## src/rtl/puf_pkg.sv

```systemverilog
// Shared definitions for the arbiter-PUF evaluation sequencer: FSM states,
// LFSR feedback taps and the substitute seed used when a zero seed is given.
package puf_pkg;

  localparam int CHAL_W_DEFAULT = 16;

  // Feedback from bits 15, 13, 12 and 10.
  localparam logic [15:0] LFSR_TAPS    = 16'hB400;
  localparam logic [15:0] DEFAULT_SEED = 16'hACE1;

  typedef enum logic [2:0] {
    IDLE   = 3'd0,
    CLEAR  = 3'd1,
    LAUNCH = 3'd2,
    SAMPLE = 3'd3,
    OUTPUT = 3'd4,
    FIN    = 3'd5
  } state_t;

  function automatic logic [15:0] lfsr_advance(input logic [15:0] value);
    return {value[14:0], ^(value & LFSR_TAPS)};
  endfunction

endpackage

```

## src/rtl/puf_lfsr16.sv

```systemverilog
// 16-bit Fibonacci LFSR that produces PUF challenges. A zero seed would lock
// the register, so it is swapped for the default seed on load.
module puf_lfsr16
  import puf_pkg::*;
(
  input  logic        clk,
  input  logic        reset,
  input  logic        load,
  input  logic        step,
  input  logic        clear,
  input  logic [15:0] seed,
  output logic [15:0] q
);

  logic [15:0] q_reg;

  always_ff @(posedge clk) begin
    if (reset) begin
      q_reg <= '0;
    end else if (load) begin
      q_reg <= (seed == 16'h0000) ? DEFAULT_SEED : seed;
    end else if (step) begin
      q_reg <= lfsr_advance(q_reg);
    end else if (clear) begin
      q_reg <= '0;
    end
  end

  assign q = q_reg;

endmodule

```

## src/rtl/puf_eval_sequencer.sv

```systemverilog
// Drives an arbiter PUF through clear/launch/sample cycles for each LFSR
// challenge, majority-votes repeated evaluations and streams out the results.
module puf_eval_sequencer
  import puf_pkg::*;
#(
  parameter int CHAL_W        = CHAL_W_DEFAULT,
  parameter int RESET_CYCLES  = 2,
  parameter int SETTLE_CYCLES = 4,
  parameter int VOTES         = 3
) (
  input  logic              clk,
  input  logic              reset,
  input  logic              start,
  input  logic [15:0]       seed,
  input  logic [7:0]        num_chal,
  output logic [0:CHAL_W-1] challenge,
  output logic              puf_reset,
  output logic              puf_in,
  input  logic              puf_out,
  output logic              resp_valid,
  input  logic              resp_ready,
  output logic              resp_bit,
  output logic [0:CHAL_W-1] resp_chal,
  output logic [3:0]        resp_ones,
  output logic              busy,
  output logic              done
);

  localparam logic [7:0] CLEAR_LAST  = 8'(RESET_CYCLES - 1);
  localparam logic [7:0] LAUNCH_LAST = 8'(SETTLE_CYCLES - 1);
  localparam logic [3:0] VOTES_L     = 4'(VOTES);
  localparam logic [3:0] HALF_VOTES  = 4'(VOTES / 2);

  state_t      state_reg, state_next;
  logic [7:0]  timer_reg, timer_next;
  logic [3:0]  vote_reg, vote_next;
  logic [3:0]  ones_reg, ones_next;
  logic [7:0]  chal_cnt_reg, chal_cnt_next;
  logic [7:0]  num_reg, num_next;
  logic [1:0]  sync_reg;
  logic        lfsr_load, lfsr_step, lfsr_clear;
  logic [15:0] lfsr_q;

  logic              puf_reset_reg, puf_in_reg, busy_reg, done_reg;
  logic              resp_valid_reg, resp_bit_reg;
  logic [3:0]        resp_ones_reg;
  logic [0:CHAL_W-1] resp_chal_reg;

  puf_lfsr16 u_lfsr (
    .clk   (clk),
    .reset (reset),
    .load  (lfsr_load),
    .step  (lfsr_step),
    .clear (lfsr_clear),
    .seed  (seed),
    .q     (lfsr_q)
  );

  // challenge[i] = lfsr[15-i] falls out of the ascending port range.
  assign challenge = lfsr_q[CHAL_W-1:0];

  always_comb begin
    state_next    = state_reg;
    timer_next    = timer_reg;
    vote_next     = vote_reg;
    ones_next     = ones_reg;
    chal_cnt_next = chal_cnt_reg;
    num_next      = num_reg;
    lfsr_load     = 1'b0;
    lfsr_step     = 1'b0;
    lfsr_clear    = 1'b0;
    case (state_reg)
      IDLE: begin
        if (start) begin
          lfsr_load     = 1'b1;
          num_next      = num_chal;
          chal_cnt_next = '0;
          vote_next     = '0;
          ones_next     = '0;
          timer_next    = '0;
          state_next    = (num_chal == 8'd0) ? FIN : CLEAR;
        end
      end
      CLEAR: begin
        if (timer_reg == CLEAR_LAST) begin
          timer_next = '0;
          state_next = LAUNCH;
        end else begin
          timer_next = timer_reg + 8'd1;
        end
      end
      LAUNCH: begin
        if (timer_reg == LAUNCH_LAST) begin
          timer_next = '0;
          state_next = SAMPLE;
        end else begin
          timer_next = timer_reg + 8'd1;
        end
      end
      SAMPLE: begin
        ones_next  = ones_reg + {3'b000, sync_reg[1]};
        vote_next  = vote_reg + 4'd1;
        state_next = (vote_next < VOTES_L) ? CLEAR : OUTPUT;
      end
      OUTPUT: begin
        if (resp_ready) begin
          chal_cnt_next = chal_cnt_reg + 8'd1;
          if (chal_cnt_next == num_reg) begin
            state_next = FIN;
          end else begin
            lfsr_step  = 1'b1;
            vote_next  = '0;
            ones_next  = '0;
            state_next = CLEAR;
          end
        end
      end
      FIN: begin
        lfsr_clear = 1'b1;
        state_next = IDLE;
      end
      default: state_next = IDLE;
    endcase
  end

  // Outputs are registered from the next state so they line up with it.
  always_ff @(posedge clk) begin
    if (reset) begin
      state_reg      <= IDLE;
      timer_reg      <= '0;
      vote_reg       <= '0;
      ones_reg       <= '0;
      chal_cnt_reg   <= '0;
      num_reg        <= '0;
      sync_reg       <= '0;
      puf_reset_reg  <= 1'b0;
      puf_in_reg     <= 1'b0;
      busy_reg       <= 1'b0;
      done_reg       <= 1'b0;
      resp_valid_reg <= 1'b0;
      resp_bit_reg   <= 1'b0;
      resp_ones_reg  <= '0;
      resp_chal_reg  <= '0;
    end else begin
      state_reg     <= state_next;
      timer_reg     <= timer_next;
      vote_reg      <= vote_next;
      ones_reg      <= ones_next;
      chal_cnt_reg  <= chal_cnt_next;
      num_reg       <= num_next;
      sync_reg      <= {sync_reg[0], puf_out};
      puf_reset_reg <= (state_next == CLEAR);
      puf_in_reg    <= (state_next == LAUNCH) || (state_next == SAMPLE);
      busy_reg      <= (state_next != IDLE);
      done_reg      <= (state_next == FIN);
      if (state_next == OUTPUT) begin
        resp_valid_reg <= 1'b1;
        if (state_reg == SAMPLE) begin
          resp_bit_reg  <= (ones_next > HALF_VOTES);
          resp_ones_reg <= ones_next;
          resp_chal_reg <= challenge;
        end
      end else begin
        resp_valid_reg <= 1'b0;
        resp_bit_reg   <= 1'b0;
        resp_ones_reg  <= '0;
        resp_chal_reg  <= '0;
      end
    end
  end

  assign puf_reset  = puf_reset_reg;
  assign puf_in     = puf_in_reg;
  assign busy       = busy_reg;
  assign done       = done_reg;
  assign resp_valid = resp_valid_reg;
  assign resp_bit   = resp_bit_reg;
  assign resp_ones  = resp_ones_reg;
  assign resp_chal  = resp_chal_reg;

endmodule

```

## config.mk

```make
export PLATFORM = ihp-sg13g2
export DESIGN_NAME = puf_eval_sequencer
export DESIGN_NICKNAME = d
export VERILOG_FILES = /design/src/rtl/puf_pkg.sv /design/src/rtl/puf_lfsr16.sv /design/src/rtl/puf_eval_sequencer.sv
export SDC_FILE = /design/constraint.sdc
export NUM_CORES = 1
export LEC_CHECK = 0
export BUFFER_PORTS_ARGS = -buffer_cell sg13g2_buf_4
export CAP_MARGIN = 20
export CORE_MARGIN = 35
export CORE_UTILIZATION = 52
export CTS_CLUSTER_DIAMETER = 50
export DETAILED_ROUTE_END_ITERATION = 10
export MAX_ROUTING_LAYER = Metal4
export PLACE_DENSITY_LB_ADDON = 0.1
export SYNTH_ARGS = -nofsm -noshare
export SYNTH_HDL_FRONTEND = slang
export SYNTH_SLANG_ARGS = --single-unit
```

## constraint.sdc

```tcl
create_clock -name clk -period 1.7 [get_ports clk]
set_clock_uncertainty 0.2 [all_clocks]
set_input_delay 0.085 -clock clk [delete_from_list [all_inputs] [get_ports clk]]
set_output_delay 0.085 -clock clk [all_outputs]
set_load 0.02 [all_outputs]
```

## ihp-sg13g2_excerpts/config.mk

```make
# Excerpt of ihp-sg13g2/config.mk
# The design's config.mk overrides what is set with ?=.
export DONT_USE_CELLS += \
sg13g2_lgcp_1 \
sg13g2_sighold \
sg13g2_slgcp_1 \
sg13g2_dfrbp_2
export IO_PLACER_V ?= Metal2
export IO_PLACER_H ?= Metal3
export CORE_MARGIN ?= 17.5
export PLACE_DENSITY ?= 0.65
export MIN_ROUTING_LAYER    ?= Metal2
export MAX_ROUTING_LAYER    ?= Metal5
```

## ihp-sg13g2_excerpts/tech.lef

```lef
# Excerpt of ihp-sg13g2/lef/sg13g2_tech.lef
LAYER Metal1
  TYPE ROUTING ;
  DIRECTION HORIZONTAL ;
  PITCH 0.42 ;
  WIDTH 0.16 ;
END Metal1
LAYER Metal2
  TYPE ROUTING ;
  DIRECTION VERTICAL ;
  PITCH 0.48 ;
  WIDTH 0.20 ;
END Metal2
LAYER Metal3
  TYPE ROUTING ;
  DIRECTION HORIZONTAL ;
  PITCH 0.42 ;
  WIDTH 0.20 ;
END Metal3
LAYER Metal4
  TYPE ROUTING ;
  DIRECTION VERTICAL ;
  PITCH 0.48 ;
  WIDTH 0.20 ;
END Metal4
LAYER Metal5
  TYPE ROUTING ;
  DIRECTION HORIZONTAL ;
  PITCH 0.42 ;
  WIDTH 0.20 ;
END Metal5
# Excerpt of ihp-sg13g2/lef/sg13g2_stdcell.lef
SITE CoreSite
  CLASS CORE ;
  SIZE 0.48 BY 3.78 ;
END CoreSite
```

## ihp-sg13g2_excerpts/setRC.tcl

```tcl
# Excerpt of ihp-sg13g2/setRC.tcl
# Resistance in kohm and capacitance in pF, per um of wire. Final timing uses extracted values instead.
set_layer_rc -layer Metal2 -resistance 2.53519E-03 -capacitance 1.69121E-04
set_layer_rc -layer Metal3 -resistance 1.54329E-03 -capacitance 1.82832E-04
set_layer_rc -layer Metal4 -resistance 6.31424E-04 -capacitance 1.66454E-04
set_layer_rc -layer Metal5 -resistance 6.84051E-04 -capacitance 8.57431E-05
set_wire_rc -signal -resistance 2.07259E-03 -capacitance 1.73072E-04
set_wire_rc -clock -resistance 2.48603E-03 -capacitance 1.44812E-04
```

## ihp-sg13g2_excerpts/cells.lib

```liberty
/* Parts of the Liberty data used for synthesis and timing (excerpt, values as in the source).
   Cells: for some kinds of gate, the type with the most total area after synthesis of the first
   run. It also covers part of the worst setup path after synthesis of the first run. Delay tables
   are given for some arcs of that path, cut to the rows and columns near its slews and loads. Where
   several tables fit an arc's edges, the slowest sets its delay; tables that set no delay on this
   path are left out. The other tables are samples, cut to their first index points. Everything else
   is left out. */
/* ihp-sg13g2/lib/sg13g2_stdcell_typ_1p20V_25C.lib */
library (sg13g2_stdcell_typ_1p20V_25C) {
  delay_model : table_lookup;
  capacitive_load_unit (1,pf);
  leakage_power_unit : "1pW";
  time_unit : "1ns";
  voltage_unit : "1V";
  input_threshold_pct_fall : 50;
  input_threshold_pct_rise : 50;
  nom_temperature : 25;
  nom_voltage : 1.2;
  output_threshold_pct_fall : 50;
  output_threshold_pct_rise : 50;
  slew_lower_threshold_pct_fall : 20;
  slew_lower_threshold_pct_rise : 20;
  slew_upper_threshold_pct_fall : 80;
  slew_upper_threshold_pct_rise : 80;
  operating_conditions (sg13g2_stdcell_typ_1p20V_25C) {
    process : 1;
    temperature : 25;
    voltage : 1.2;
  }
  lu_table_template (TIMING_DELAY_7x7ds1) {
    variable_1 : input_net_transition;
    variable_2 : total_output_net_capacitance;
  }
  power_lut_template (passive_POWER_7x1ds1) {
    variable_1 : input_transition_time;
  }
  cell (sg13g2_a21oi_1) {
    area : 9.072;
    cell_leakage_power : 114.477;
    pin (Y) {
      direction : "output";
      function : "!((A1*A2)+B1)";
      max_capacitance : 0.3;
      timing () {
        related_pin : "B1";
        timing_sense : negative_unate;
        timing_type : combinational;
        when : "(A1 * !A2)";
        cell_rise (TIMING_DELAY_7x7ds1) {
          index_1 ("0.0186, 0.0966");
          index_2 ("0.001, 0.0234");
          values ( \
            "0.0442518, 0.177882", \
            "0.0714742, 0.213119" \
          );
        }
      }
    }
    pin (A1) {
      direction : "input";
      capacitance : 0.00301392;
    }
    pin (A2) {
      direction : "input";
      capacitance : 0.00304949;
    }
    pin (B1) {
      direction : "input";
      capacitance : 0.00287829;
    }
  }
  cell (sg13g2_and2_1) {
    area : 9.072;
    pin (X) {
      direction : "output";
      function : "(A*B)";
      max_capacitance : 0.3;
      timing () {
        related_pin : "B";
        timing_sense : positive_unate;
        timing_type : combinational;
        cell_rise (TIMING_DELAY_7x7ds1) {
          index_1 ("0.0186, 0.0966");
          index_2 ("0.001, 0.0234");
          values ( \
            "0.0708644, 0.139707", \
            "0.101782, 0.171414" \
          );
        }
      }
    }
    pin (A) {
      direction : "input";
      capacitance : 0.00254256;
    }
    pin (B) {
      direction : "input";
      capacitance : 0.00253612;
    }
  }
  cell (sg13g2_and3_1) {
    area : 12.7008;
    cell_leakage_power : 146.662;
    pin (X) {
      direction : "output";
      function : "(A*B*C)";
      max_capacitance : 0.3;
    }
    pin (A) {
      direction : "input";
      capacitance : 0.00253572;
    }
    pin (B) {
      direction : "input";
      capacitance : 0.00251441;
    }
    pin (C) {
      direction : "input";
      capacitance : 0.00252248;
    }
  }
  cell (sg13g2_buf_4) {
    area : 14.5152;
    pin (X) {
      direction : "output";
      function : "A";
      max_capacitance : 1.2;
      timing () {
        related_pin : "A";
        timing_sense : positive_unate;
        timing_type : combinational;
        cell_fall (TIMING_DELAY_7x7ds1) {
          index_1 ("0.0186, 0.0966");
          index_2 ("0.001, 0.0936");
          values ( \
            "0.0624446, 0.126646", \
            "0.0998451, 0.165055" \
          );
        }
      }
    }
    pin (A) {
      direction : "input";
      capacitance : 0.00370215;
    }
  }
  cell (sg13g2_dfrbpq_1) {
    area : 48.9888;
    cell_leakage_power : 510.516;
    pin (Q) {
      direction : "output";
      function : "IQ";
      max_capacitance : 0.3;
      timing () {
        related_pin : "CLK";
        timing_sense : non_unate;
        timing_type : rising_edge;
        cell_rise (TIMING_DELAY_7x7ds1) {
          index_1 ("0.0186, 0.0966");
          index_2 ("0.0234, 0.039");
          values ( \
            "0.221556, 0.264872", \
            "0.259702, 0.303134" \
          );
        }
      }
    }
    pin (CLK) {
      direction : "input";
      capacitance : 0.00276968;
      internal_power () {
        rise_power (passive_POWER_7x1ds1) {
          index_1 ("0.0186, 0.0966, 0.174");
          values ( \
            "0.0110468, 0.0106605, 0.0106869" \
          );
        }
      }
    }
    pin (D) {
      direction : "input";
      capacitance : 0.00141962;
    }
    pin (RESET_B) {
      direction : "input";
      capacitance : 0.00508666;
    }
    ff (IQ,IQN) {
      clear : "RESET_B'";
      clocked_on : "CLK";
      next_state : "D";
    }
  }
  cell (sg13g2_nand2_1) {
    area : 7.2576;
    cell_leakage_power : 81.2456;
    pin (Y) {
      direction : "output";
      function : "!(A*B)";
      max_capacitance : 0.3;
      timing () {
        related_pin : "B";
        timing_sense : negative_unate;
        timing_type : combinational;
        cell_fall (TIMING_DELAY_7x7ds1) {
          index_1 ("0.0186, 0.0966, 0.174");
          index_2 ("0.001, 0.0234");
          values ( \
            "0.0350609, 0.128175", \
            "0.0596944, 0.16506", \
            "0.0739712, 0.196359" \
          );
        }
      }
    }
    pin (A) {
      direction : "input";
      capacitance : 0.00288593;
    }
    pin (B) {
      direction : "input";
      capacitance : 0.00297812;
    }
  }
  cell (sg13g2_nor2b_1) {
    area : 9.072;
    pin (Y) {
      direction : "output";
      function : "!(A+!B_N)";
      max_capacitance : 0.3;
      timing () {
        related_pin : "B_N";
        timing_sense : positive_unate;
        timing_type : combinational;
        cell_rise (TIMING_DELAY_7x7ds1) {
          index_1 ("0.0186, 0.0966, 0.174");
          index_2 ("0.001, 0.0234");
          values ( \
            "0.0718906, 0.203199", \
            "0.105429, 0.236985", \
            "0.126989, 0.258726" \
          );
        }
      }
    }
    pin (A) {
      direction : "input";
      capacitance : 0.00292348;
    }
    pin (B_N) {
      direction : "input";
      capacitance : 0.00226593;
    }
  }
  cell (sg13g2_o21ai_1) {
    area : 9.072;
    cell_leakage_power : 126.64;
    pin (Y) {
      direction : "output";
      function : "!((A1+A2)*B1)";
      max_capacitance : 0.3;
    }
    pin (A1) {
      direction : "input";
      capacitance : 0.00337155;
    }
    pin (A2) {
      direction : "input";
      capacitance : 0.0033406;
    }
    pin (B1) {
      direction : "input";
      capacitance : 0.00320963;
    }
  }
}
```

# Use of the excerpt's cells after synthesis of the first run
[synth_cell_usage]
columns = ["lib_cell", "count", "total_area_um2"]
rows = [
  ["dfrbpq_1", 78, 3821.1],
  ["nand2_1", 81, 587.9],
  ["a21oi_1", 50, 453.6],
  ["o21ai_1", 45, 408.2],
  ["and3_1", 19, 241.3],
  ["buf_4", 10, 145.2],
  ["nor2b_1", 13, 117.9],
  ["and2_1", 7, 63.5],
  ["other types (28)", 223, 2373.0],
  ["all cells", 526, 8211.7],
]

# Slew, load and delay along the worst setup path after synthesis of the first run
# Ideal clock, no wire load.
[synth_launch]
path_kind = "register -> register"
launch_clk_at_ns = 0.0000
[synth_path_arcs]
columns = ["lib_cell", "pins", "edge_in_out", "input_slew_ns", "fanout", "load_pF", "arc_delay_ns"]
rows = [
  ["dfrbpq_1", "CLK to Q", "rise to rise", 0.0000, 2, 0.0239, 0.2137],
  ["buf_4", "A to X", "rise to rise", 0.1050, 9, 0.0286, 0.1388],
  ["and2_1", "B to X", "rise to rise", 0.0484, 1, 0.0027, 0.0878],
  ["buf_2", "A to X", "rise to rise", 0.0261, 5, 0.0173, 0.0846],
  ["nor2b_1", "B_N to Y", "rise to rise", 0.0468, 1, 0.0027, 0.0938],
  ["buf_2", "A to X", "rise to rise", 0.0508, 6, 0.0166, 0.0955],
  ["nand2_1", "B to Y", "rise to fall", 0.0463, 2, 0.0054, 0.0628],
  ["and3_1", "B to X", "fall to fall", 0.0488, 1, 0.0026, 0.0840],
  ["buf_2", "A to X", "fall to fall", 0.0226, 5, 0.0144, 0.0810],
  ["or3_1", "B to X", "fall to fall", 0.0353, 1, 0.0026, 0.1394],
  ["buf_2", "A to X", "fall to fall", 0.0334, 4, 0.0127, 0.0837],
  ["buf_4", "A to X", "fall to fall", 0.0331, 10, 0.0289, 0.0888],
  ["a21oi_1", "B1 to Y", "fall to rise", 0.0371, 1, 0.0014, 0.0532],
]
[synth_capture]
arrival_ns = 1.3071
t_required_ns = 1.3771
slack_ns = 0.0700

==> results.toml, run 1 <==
[timing]
slew_violations = 0
finalCriticalPeriod_ps = 1640
setup_viol = 0
slew-limit-headroom_pct = 88.7
fmax_mhz = 611
final.setup.tns_ps = 0
hold_viol_final = 0
worst_slew_pin_slew_ps = 282
fin_crit_sh_pct = 96.3
fanout_violations = 1

[yosys]
avgSynthCellArea_um2 = 15.6
netlist_instances = 526
ys_top_cells_by_area = "dfrbpq_1 47%, nand2_1 7.2%, a21oi_1 5.5%, nand3_1 5.1%, o21ai_1 5.0%"
ys.flop_type = "dfrbpq_1"
synth_commonest_cells = "81 x nand2_1, 78 x dfrbpq_1, 50 x a21oi_1"
yosysMostFrequentCell = "nand2_1"
synthXorXnorAreaFrac_pct = 3.89
synthSimpleGateAreaFrac_pct = 27.1
seq_area_frac_synth_pct = 46.5
synth_area_um2 = 8210
synth-compound-area-share_pct = 13.1
yosys_register_bits = 78
ys_types = 36
synth_comb_area_leader = "simple AND/OR/NAND/NOR gates"
ys_warn_count = 1
synthMuxAreaShare_pct = 0.884
synth_top_cell_area_share_pct = 46.5
synth_top_cell_by_area = "dfrbpq_1"

[final_layout]
n_fill_cell = 742
n_antenna_cell = 0
nNetsFinal = 761
stdcell_count = 732
fin_area_um2 = 10500
area_growth_pct = 28.0
drive_gt1_share_pct = 15.2

[route]
drtIter0Drc = 259
dr.pass1.iters = 4
antenna_left = 0
route.detailed.drc = 0
wl_um = 18100
vias_per_cell = 5.84
wire_per_inst_um = 24.8
num_vias = 4273

[outcome]
status = "finished, violations left"
failed_checks = "max-fanout violations"

[floorplanning]
tapcell.inserted = 0
fp.dieW_um = 196
pin_count = 71
core-area_um2 = 15200
start_util_pct = 54.2
die_area_um2 = 38300
rows = 32
die_h_um = 196

[clocking]
clockRootBuffer = "buf_4"
clock_sinks = 78
path_clk_slew_ps = 30
htree_levels = 4
clkLatencyLatePin_ps = 340
cts_buffers = 17
cts_buffer_depth = 2
cts_tree = "done"

[power]
leakage_uw = 0.357
p_switching_uw = 728
pwr-share-seq_pct = 62.1
ir_worst_vdd_mv = 7.93
power_frac_comb_pct = 9.3
p_clk_share_pct = 28.6
p_int_uw = 3440
swShare_pct = 17.5
cellPowerDensity_nw_per_um2 = 396

[global_routing]
grt_max_degree = 17
grt_pass1_vias = 4228
grt_pass1_wl_um = 28200
track_usage_pct = 8.70
gr-total-overflow = 0
antenna_found_initial = 0

[critical_path]
cp-start-kind = "flop"
cp.required_ps = 1690
endpoint = "u_lfsr.q[9]"
rr_startpoint = "chal_cnt_reg[1]"
crit_chain = "buf_1 > nand2_1 > or3_1 > a221oi_1 > buf_2 > nand2_2 > buf_2 > o21ai_1 > nand3_1"
path_class = "reg2reg"
cp_top_family = "simple AND/OR/NAND/NOR gates"
path_buf_inv = 3
crit_start = "chal_cnt_reg[1]"
worstRegToRegCells = 9
critPathMaxStageDelay_ps = 230
cp.depth = 9
end_kind = "flop"
cp_max_fo = 8
r2r-end = "u_lfsr.q[9]"
regToRegSetupSlack_ps = 60
worstPathArrival_ps = 1630
crit_top_cell = "buf_2"
slowest_stage = "dfrbpq_1"

[place]
gp_congestion = 0.630
dpl_cell_area_um2 = 9590
hpwlAfterDp_um = 14100
dpl.cell_count = 680
portBuffers = 70

[min_path]
min_path_type = "reg2reg"
hp-start = "sync_reg[0]"
min_delay_path_depth = 1

[run]
max-cap-violations = 0
## worst min path at each step
stage / endpoint / slack (ps)
2_1_floorplan: sync_reg[0] / -20
3_3_place_gp: sync_reg[0] / 40
3_5_place_dp: sync_reg[0] / 40
4_1_cts: sync_reg[1] / 80
5_1_grt: sync_reg[1] / 90
6_report: sync_reg[1] / 70
## cells by family (layout without fill, tap and decap cells)
logic type,count (synthesis),count (layout)
and+or+nand+nor,250,250
AOI/OAI and AO/OA,112,112
DFF,78,78
buffers and inverters,59,188
xor gates and xnor gates,22,22
muxes,4,4
other,1,78
## metrics by stage
stage	worst slack, ps	power [µW]	utilization, %	hold WS [ps]
floorplan	70.0	2810	-	-24.9
global placement	89.7	2940	63.3	40.7
global route	-20.1	4310	69.4	85.5
finish	63.5	4170	69.4	71.7
detailed placement	21.8	2940	63.3	41.7
CTS	4.85	4190	69.1	78.9
## placed cells by master (no fill, tap or decap), types with 2 or more instances in the layout
cell type	instances
nand4_1	6
nor2_1	30
nor3_1	14
o21ai_1	45
and4_1	2
buf_4	73
mux2_1	4
or3_1	4
nand2_1	80
a21oi_1	50
nor2_2	2
xor2_1	9
buf_1	45
a221oi_1	3
nand3_1	46
a22oi_1	7
buf_2	10
nor2b_1	13
nand2_2	3
dlygate4sd3_1	29
nand2b_1	8
a21o_1	5
tiehi	78
a21oi_2	2
or2_1	3
and3_1	19
dfrbpq_1	78
and2_1	6
buf_8	17
inv_1	14
nor3_2	2
xnor2_1	13
nor4_1	8
## area by class of cell
cell class	instances	area, µm²	share of cell area [%]
Tie cell	78	566	5.39
Multi-Input combinational cell	388	3700	35.2
Clock inverter	2	10.9	0.104
Inverter	12	65.3	0.621
Clock buffer	17	392	3.73
Timing Repair Buffer	157	1960	18.6
Sequential cell	78	3820	36.4
## worst reg2reg max path, stage by stage, from the launching register on
cell and delay [ps]:
dfrbpq_1 230, buf_1 110, nand2_1 90, or3_1 150, a221oi_1 130, buf_2 130
nand2_2 80, buf_2 140, o21ai_1 110, nand3_1 130
## layer usage
layer   wire length (µm)  track usage (%)  part of all wire [%]
Metal5                 0                -                     0
Metal4               536            0.101                   3.0
Metal3              7500             9.33                    41
Metal2             10100             16.5                    56
## timing repair
action / CTS / global route
setup endpoints to repair: 0 / 25
resized for setup: 0 / 5
hold endpoints to repair: 39 / 0
setup buffers: 0 / 4
hold buffers: 29 / 0
## power by group through the flow
stage	registers [µW]	clock network, µW	logic [µW]
3_3_place_gp	2610	0	329
5_1_grt	2590	1300	423
4_1_cts	2590	1220	378
2_1_floorplan	2610	0	193
6_report	2590	1190	390
3_5_place_dp	2610	0	333
Note: power is estimated with default switching activity, not from simulation.
==> run 2: changes to the inputs <==
Settings changed: CORE_UTILIZATION 52 to 25, SETUP_SLACK_MARGIN from default to 0.15.
Clock period 1.7 ns to 1.59 ns, I/O delays scaled along.
==> run 2 against run 1 <==
  * The run ends with max-fanout violations, negative setup slack unresolved
  * Non-clock buffer count rose by 52
  * Largest cell class is now multi-input gates
  * Worst setup slack got worse by 92 ps
  * Final cell count rose by 8.9%
  * Hold slack got worse by 37 ps
  * Design area rose by 13%
==> results.toml, run 2 (synthesis gave the netlist of run 1 again) <==
[timing]
setup_slack_ps = -28.5
fmax_mhz = 618
whs_ps = 35.1
worst_slew_pin_slew_ps = 185
setup_viol = 1
fanout_violations = 1
finalCriticalPeriod_ps = 1620
slew_violations = 0
hold_viol_final = 0
slew-limit-headroom_pct = 92.6
rsz0062_at_grt = "yes"
fin_crit_sh_pct = 102

[clocking]
cts_buffers = 17
htree_levels = 4
cts_buffer_depth = 2
clockRootBuffer = "buf_8"
path_clk_slew_ps = 30
clkLatencyLatePin_ps = 300
clock_sinks = 78
cts_tree = "done"

[global_routing]
antenna_found_initial = 0
grt_pass1_vias = 4481
grt_max_degree = 17
grt_pass1_wl_um = 30800
gr-total-overflow = 0
track_usage_pct = 6.01

[power]
leakage_uw = 1.34
ir_worst_vdd_mv = 15.6
p_switching_uw = 963
swShare_pct = 17.4
power_frac_comb_pct = 8.5
finalPower_uw = 5520
pwr-share-seq_pct = 50.1
cellPowerDensity_nw_per_um2 = 464
p_clk_share_pct = 41.4
p_int_uw = 4560

[critical_path]
path_buf_inv = 4
cp_top_family = "simple AND/OR/NAND/NOR gates"
cp.required_ps = 1570
path_class = "reg2reg"
cp_max_fo = 4
worstPathArrival_ps = 1600
crit_chain = "buf_2 > and4_2 > buf_8 > xnor2_1 > a22oi_1 > buf_2 > and2_2 > buf_1 > o21ai_1 > and4_1"
end_kind = "flop"
cp-start-kind = "flop"
crit_top_cell = "buf_2"
critPathMaxStageDelay_ps = 220
slowest_stage = "and4_2"

[route]
route.detailed.drc = 0
drtIter0Drc = 181
metal3_length_um = 8490
wl_um = 20300
vias_per_cell = 5.38
num_vias = 4288
wire_per_inst_um = 25.4
dr.pass1.iters = 4
wl_metal4_um = 326
drt-metal2-wl_um = 11500
antenna_left = 0

[floorplanning]
fp.dieW_um = 251
die_h_um = 251
core-area_um2 = 32100
tapcell.inserted = 0
rows = 47
die_area_um2 = 63100
pin_count = 71
start_util_pct = 25.5

[final_layout]
drive_gt1_share_pct = 22.1
n_antenna_cell = 0
mostFrequentLayoutCell = "buf_1"
fin_area_um2 = 11900
fin_util_pct = 37.0
n_fill_cell = 2090
area_growth_pct = 44.8
nNetsFinal = 813
final_cell_mix = "89 x buf_1, 78 x nand2_1, 78 x tiehi"

[outcome]
status = "finished, violations left"
failed_checks = "max-fanout violations, negative setup slack"

[place]
dpl_cell_area_um2 = 10000
hpwlAfterDp_um = 15900
gp_congestion = 0.625
portBuffers = 70

[run]
max-cap-violations = 0

[min_path]
min_path_type = "in2reg"
==> run 2: cell types whose count changed in the layout (fill, tap and decap cells not counted), sizes merged <==
cell,change
buf,+65
==> run 2: cell type report <==
type | instances | area, µm² | area share [%]
Tie cell | 78 | 566 | 4.76
Clock inverter | 2 | 10.9 | 0.0915
Multi-Input combinational cell | 388 | 3870 | 32.6
Sequential cell | 78 | 3830 | 32.2
Clock buffer | 30 | 844 | 7.09
Inverter | 12 | 70.8 | 0.595
Timing Repair Buffer | 209 | 2700 | 22.7
==> run 2: repair_timing <==
item / CTS / global route
pin swaps: 19 / 37
gates resized for setup: 32 / 19
cloned: 0 / 0
endpoints found under the hold margin: 50 / 3
hold buffers: 28 / 1
setup buffers: 16 / 10
endpoints found under the setup margin: 53 / 60
==> run 2: layer usage <==
layer | share of wire (%) | vias up | global-route usage [%]
Metal5 | 0 | - | -
Metal4 | 1.6 | 0 | 0
Metal3 | 42 | 55 | 6.88
Metal2 | 57 | 1910 | 10.9
Metal1 | - | 2323 | -
==> run 2: stage by stage <==
step           std cells  setup TNS (ps)  setup WS [ps]
3_3_place_gp         710           -1070          -74.3
5_1_grt              797           -1850           -122
3_5_place_dp         710           -1010           -102
2_1_floorplan        603               0           25.3
4_1_cts              786               0           5.65
6_report             797           -28.5          -28.5
==> run 2: path summary, 6_finish.rpt <==
path	start	endpoint	slack (ps)	cells after the start
setup reg to reg	chal_cnt_reg[2]	vote_reg[3]	-30	10
hold / removal	start	timer_reg[6]	40	5
setup / recovery	chal_cnt_reg[2]	vote_reg[3]	-30	10
hold reg to reg	sync_reg[0]	sync_reg[1]	60	1
==> run 2: tightest hold or removal path: stages <==
cell and delay (ps):
buf_4 70, nand2b_1 60, nor2_2 40, buf_1 110
nor3_1 100
==> run 2: power groups by stage <==
| stage | clock network [µW] | logic, µW | registers, µW |
|---|---|---|---|
| 2_1_floorplan | 0 | 215 | 2790 |
| 3_3_place_gp | 0 | 391 | 2800 |
| 3_5_place_dp | 0 | 393 | 2790 |
| 4_1_cts | 2350 | 460 | 2770 |
| 5_1_grt | 2440 | 520 | 2780 |
| 6_report | 2280 | 469 | 2770 |
==> run 3: changes to the inputs <==
Settings changed: CORE_ASPECT_RATIO from default to 1.5, CTS_CLUSTER_SIZE from default to 4, SKIP_LAST_GASP from default to 1.
==> run 3 against run 2 <==
  * The run ends with max-fanout violations unresolved
  * Die area up 0.83%
  * Flip-flop and latch count stayed put
  * Final cell count shrank 2.1%
  * Design area decreased by 2.0%
  * Sequential power is essentially flat
  * Clock power grew 2%
  * Combinational power decreased by 2%
  * Count of clock-buffer cells in the layout stayed put
  * Worst setup slack better by 56 ps
  * Via count decreased by 0.54%
  * Global-route usage is essentially flat
  * Highest routed layer unchanged
==> results.toml, run 3 (synthesis gave the netlist of run 1 again) <==
[timing]
slew_violations = 0
fin_crit_sh_pct = 98.3
setup_viol = 0
fanout_violations = 1
worst_slew_pin_slew_ps = 191
rsz0062_at_grt = "yes"
finalCriticalPeriod_ps = 1560
slew-limit-headroom_pct = 92.4
fmax_mhz = 640
hold_viol_final = 0

[critical_path]
worstRegToRegCells = 8
cp.required_ps = 1550
cp_max_fo = 7
crit_chain = "nand4_1 > or3_1 > a221oi_1 > buf_2 > nand2_2 > buf_4 > o21ai_1 > nand3_1"
rr_startpoint = "chal_cnt_reg[0]"
cp_top_family = "simple AND/OR/NAND/NOR gates"
critPathMaxStageDelay_ps = 200
worstPathArrival_ps = 1530
end_kind = "flop"
regToRegSetupSlack_ps = 30
path_buf_inv = 2
cp-start-kind = "flop"
slowest_stage = "dfrbpq_2"
r2r-end = "u_lfsr.q[5]"
path_class = "reg2reg"

[global_routing]
track_usage_pct = 6.01
gr-total-overflow = 0
grt_pass1_vias = 4493
grt_pass1_wl_um = 31400
antenna_found_initial = 0
grt_max_degree = 17

[clocking]
cts_buffer_depth = 2
htree_levels = 4
path_clk_slew_ps = 30
cts_tree = "done"
cts_buffers = 17
clkLatencyLatePin_ps = 300
clockRootBuffer = "buf_8"
clock_sinks = 78

[floorplanning]
rows = 57
fp.dieW_um = 218
pin_count = 71
die_h_um = 292
start_util_pct = 25.8
core-area_um2 = 31900
tapcell.inserted = 0
die_area_um2 = 63600

[final_layout]
n_fill_cell = 2071
fin_util_pct = 36.6
nNetsFinal = 796
area_growth_pct = 42.0
final_cell_mix = "78 x nand2_1, 78 x tiehi, 78 x buf_1"
regArea_um2 = 3830
fin_area_um2 = 11700
n_antenna_cell = 0
multiInputGateArea_um2 = 3880
drive_gt1_share_pct = 21.7

[min_path]
worstHoldEndpoint = "timer_reg[4]"
hp-start = "start"
min_delay_path_depth = 5
min_path_type = "in2reg"

[route]
dr.pass1.iters = 4
wire_per_inst_um = 26.2
num_vias = 4265
wl_metal4_um = 179
wl_um = 20500
drtIter0Drc = 190
drt-metal2-wl_um = 11100
metal3_length_um = 9170
antenna_left = 0
vias_per_cell = 5.47
route.detailed.drc = 0

[power]
ir_worst_vdd_mv = 4.84
cellPowerDensity_nw_per_um2 = 477
finalPower_uw = 5560
leakage_uw = 1.33

[place]
dpl_cell_area_um2 = 9980
gp_congestion = 0.652
portBuffers = 70
hpwlAfterDp_um = 16300

[outcome]
failed_checks = "max-fanout violations"
status = "finished, violations left"

[run]
max-cap-violations = 0
run 3: cell count changes in the layout (fill, tap and decap cells not counted), moves of 3 or more:
cell and change:
buf_1 -11, nor3_2 +3, nor3_1 -3, buf_8 -5
run 3: worst max-delay path by stage:
stage                         start            to  slack [ps]  depth (start not counted)
floorplan           chal_cnt_reg[0]  u_lfsr.q[13]          30                          9
global placement    chal_cnt_reg[3]   u_lfsr.q[5]          30                          8
detailed placement  chal_cnt_reg[0]   vote_reg[0]          10                          8
CTS                 chal_cnt_reg[2]   vote_reg[0]          30                          8
global route        chal_cnt_reg[0]   vote_reg[0]         -90                          8
finish              chal_cnt_reg[0]   u_lfsr.q[5]          30                          8
run 3: power by group:
group          total, µW  internal (µW)  switching [µW]
registers           2770           2730            41.6
clock network       2320           1600             723
logic                461            218             242
total               5560           4550            1010
run 3: per-stage QoR:
stage	std cells	setup WS, ps	setup TNS [ps]	hold WS (ps)
5_1_grt	780	-90.5	-1450	46.6
4_1_cts	775	32.2	0	32.1
3_5_place_dp	702	14.5	0	34.8
3_3_place_gp	702	28.7	0	35.4
6_report	780	27.5	0	37.1
2_1_floorplan	603	25.3	0	-30.4
run 3: what timing repair did:
action / 4_1_cts / 5_1_grt
hold buffers: 29 / 0
resized for setup: 20 / 10
endpoints found under the hold margin: 40 / 0
setup buffers: 12 / 5
endpoints found under the setup margin: 48 / 57
pin swaps: 13 / 15
run 3: layout make-up:
type,count,share of cell area (%)
inverter,12,0.607
clock buffer,30,7.24
tie,78,4.86
clock inverter,2,0.0934
sequential,78,32.9
timing repair buffer,192,21.1
multi-input combinational,388,33.3
run 3: per-layer routing:
metal   track usage [%]  part of all wire (%)  vias to the layer above
Metal1                -                     -                     2280
Metal2             10.8                    54                     1943
Metal3             6.96                    45                       42
Metal4                0                  0.87                        0
Metal5                -                     0                        -
run 3: tightest hold or removal path: stages:
cell,delay (ps)
buf_4,70
nand2b_1,60
nor2_2,40
buf_1,110
nor3_1,100
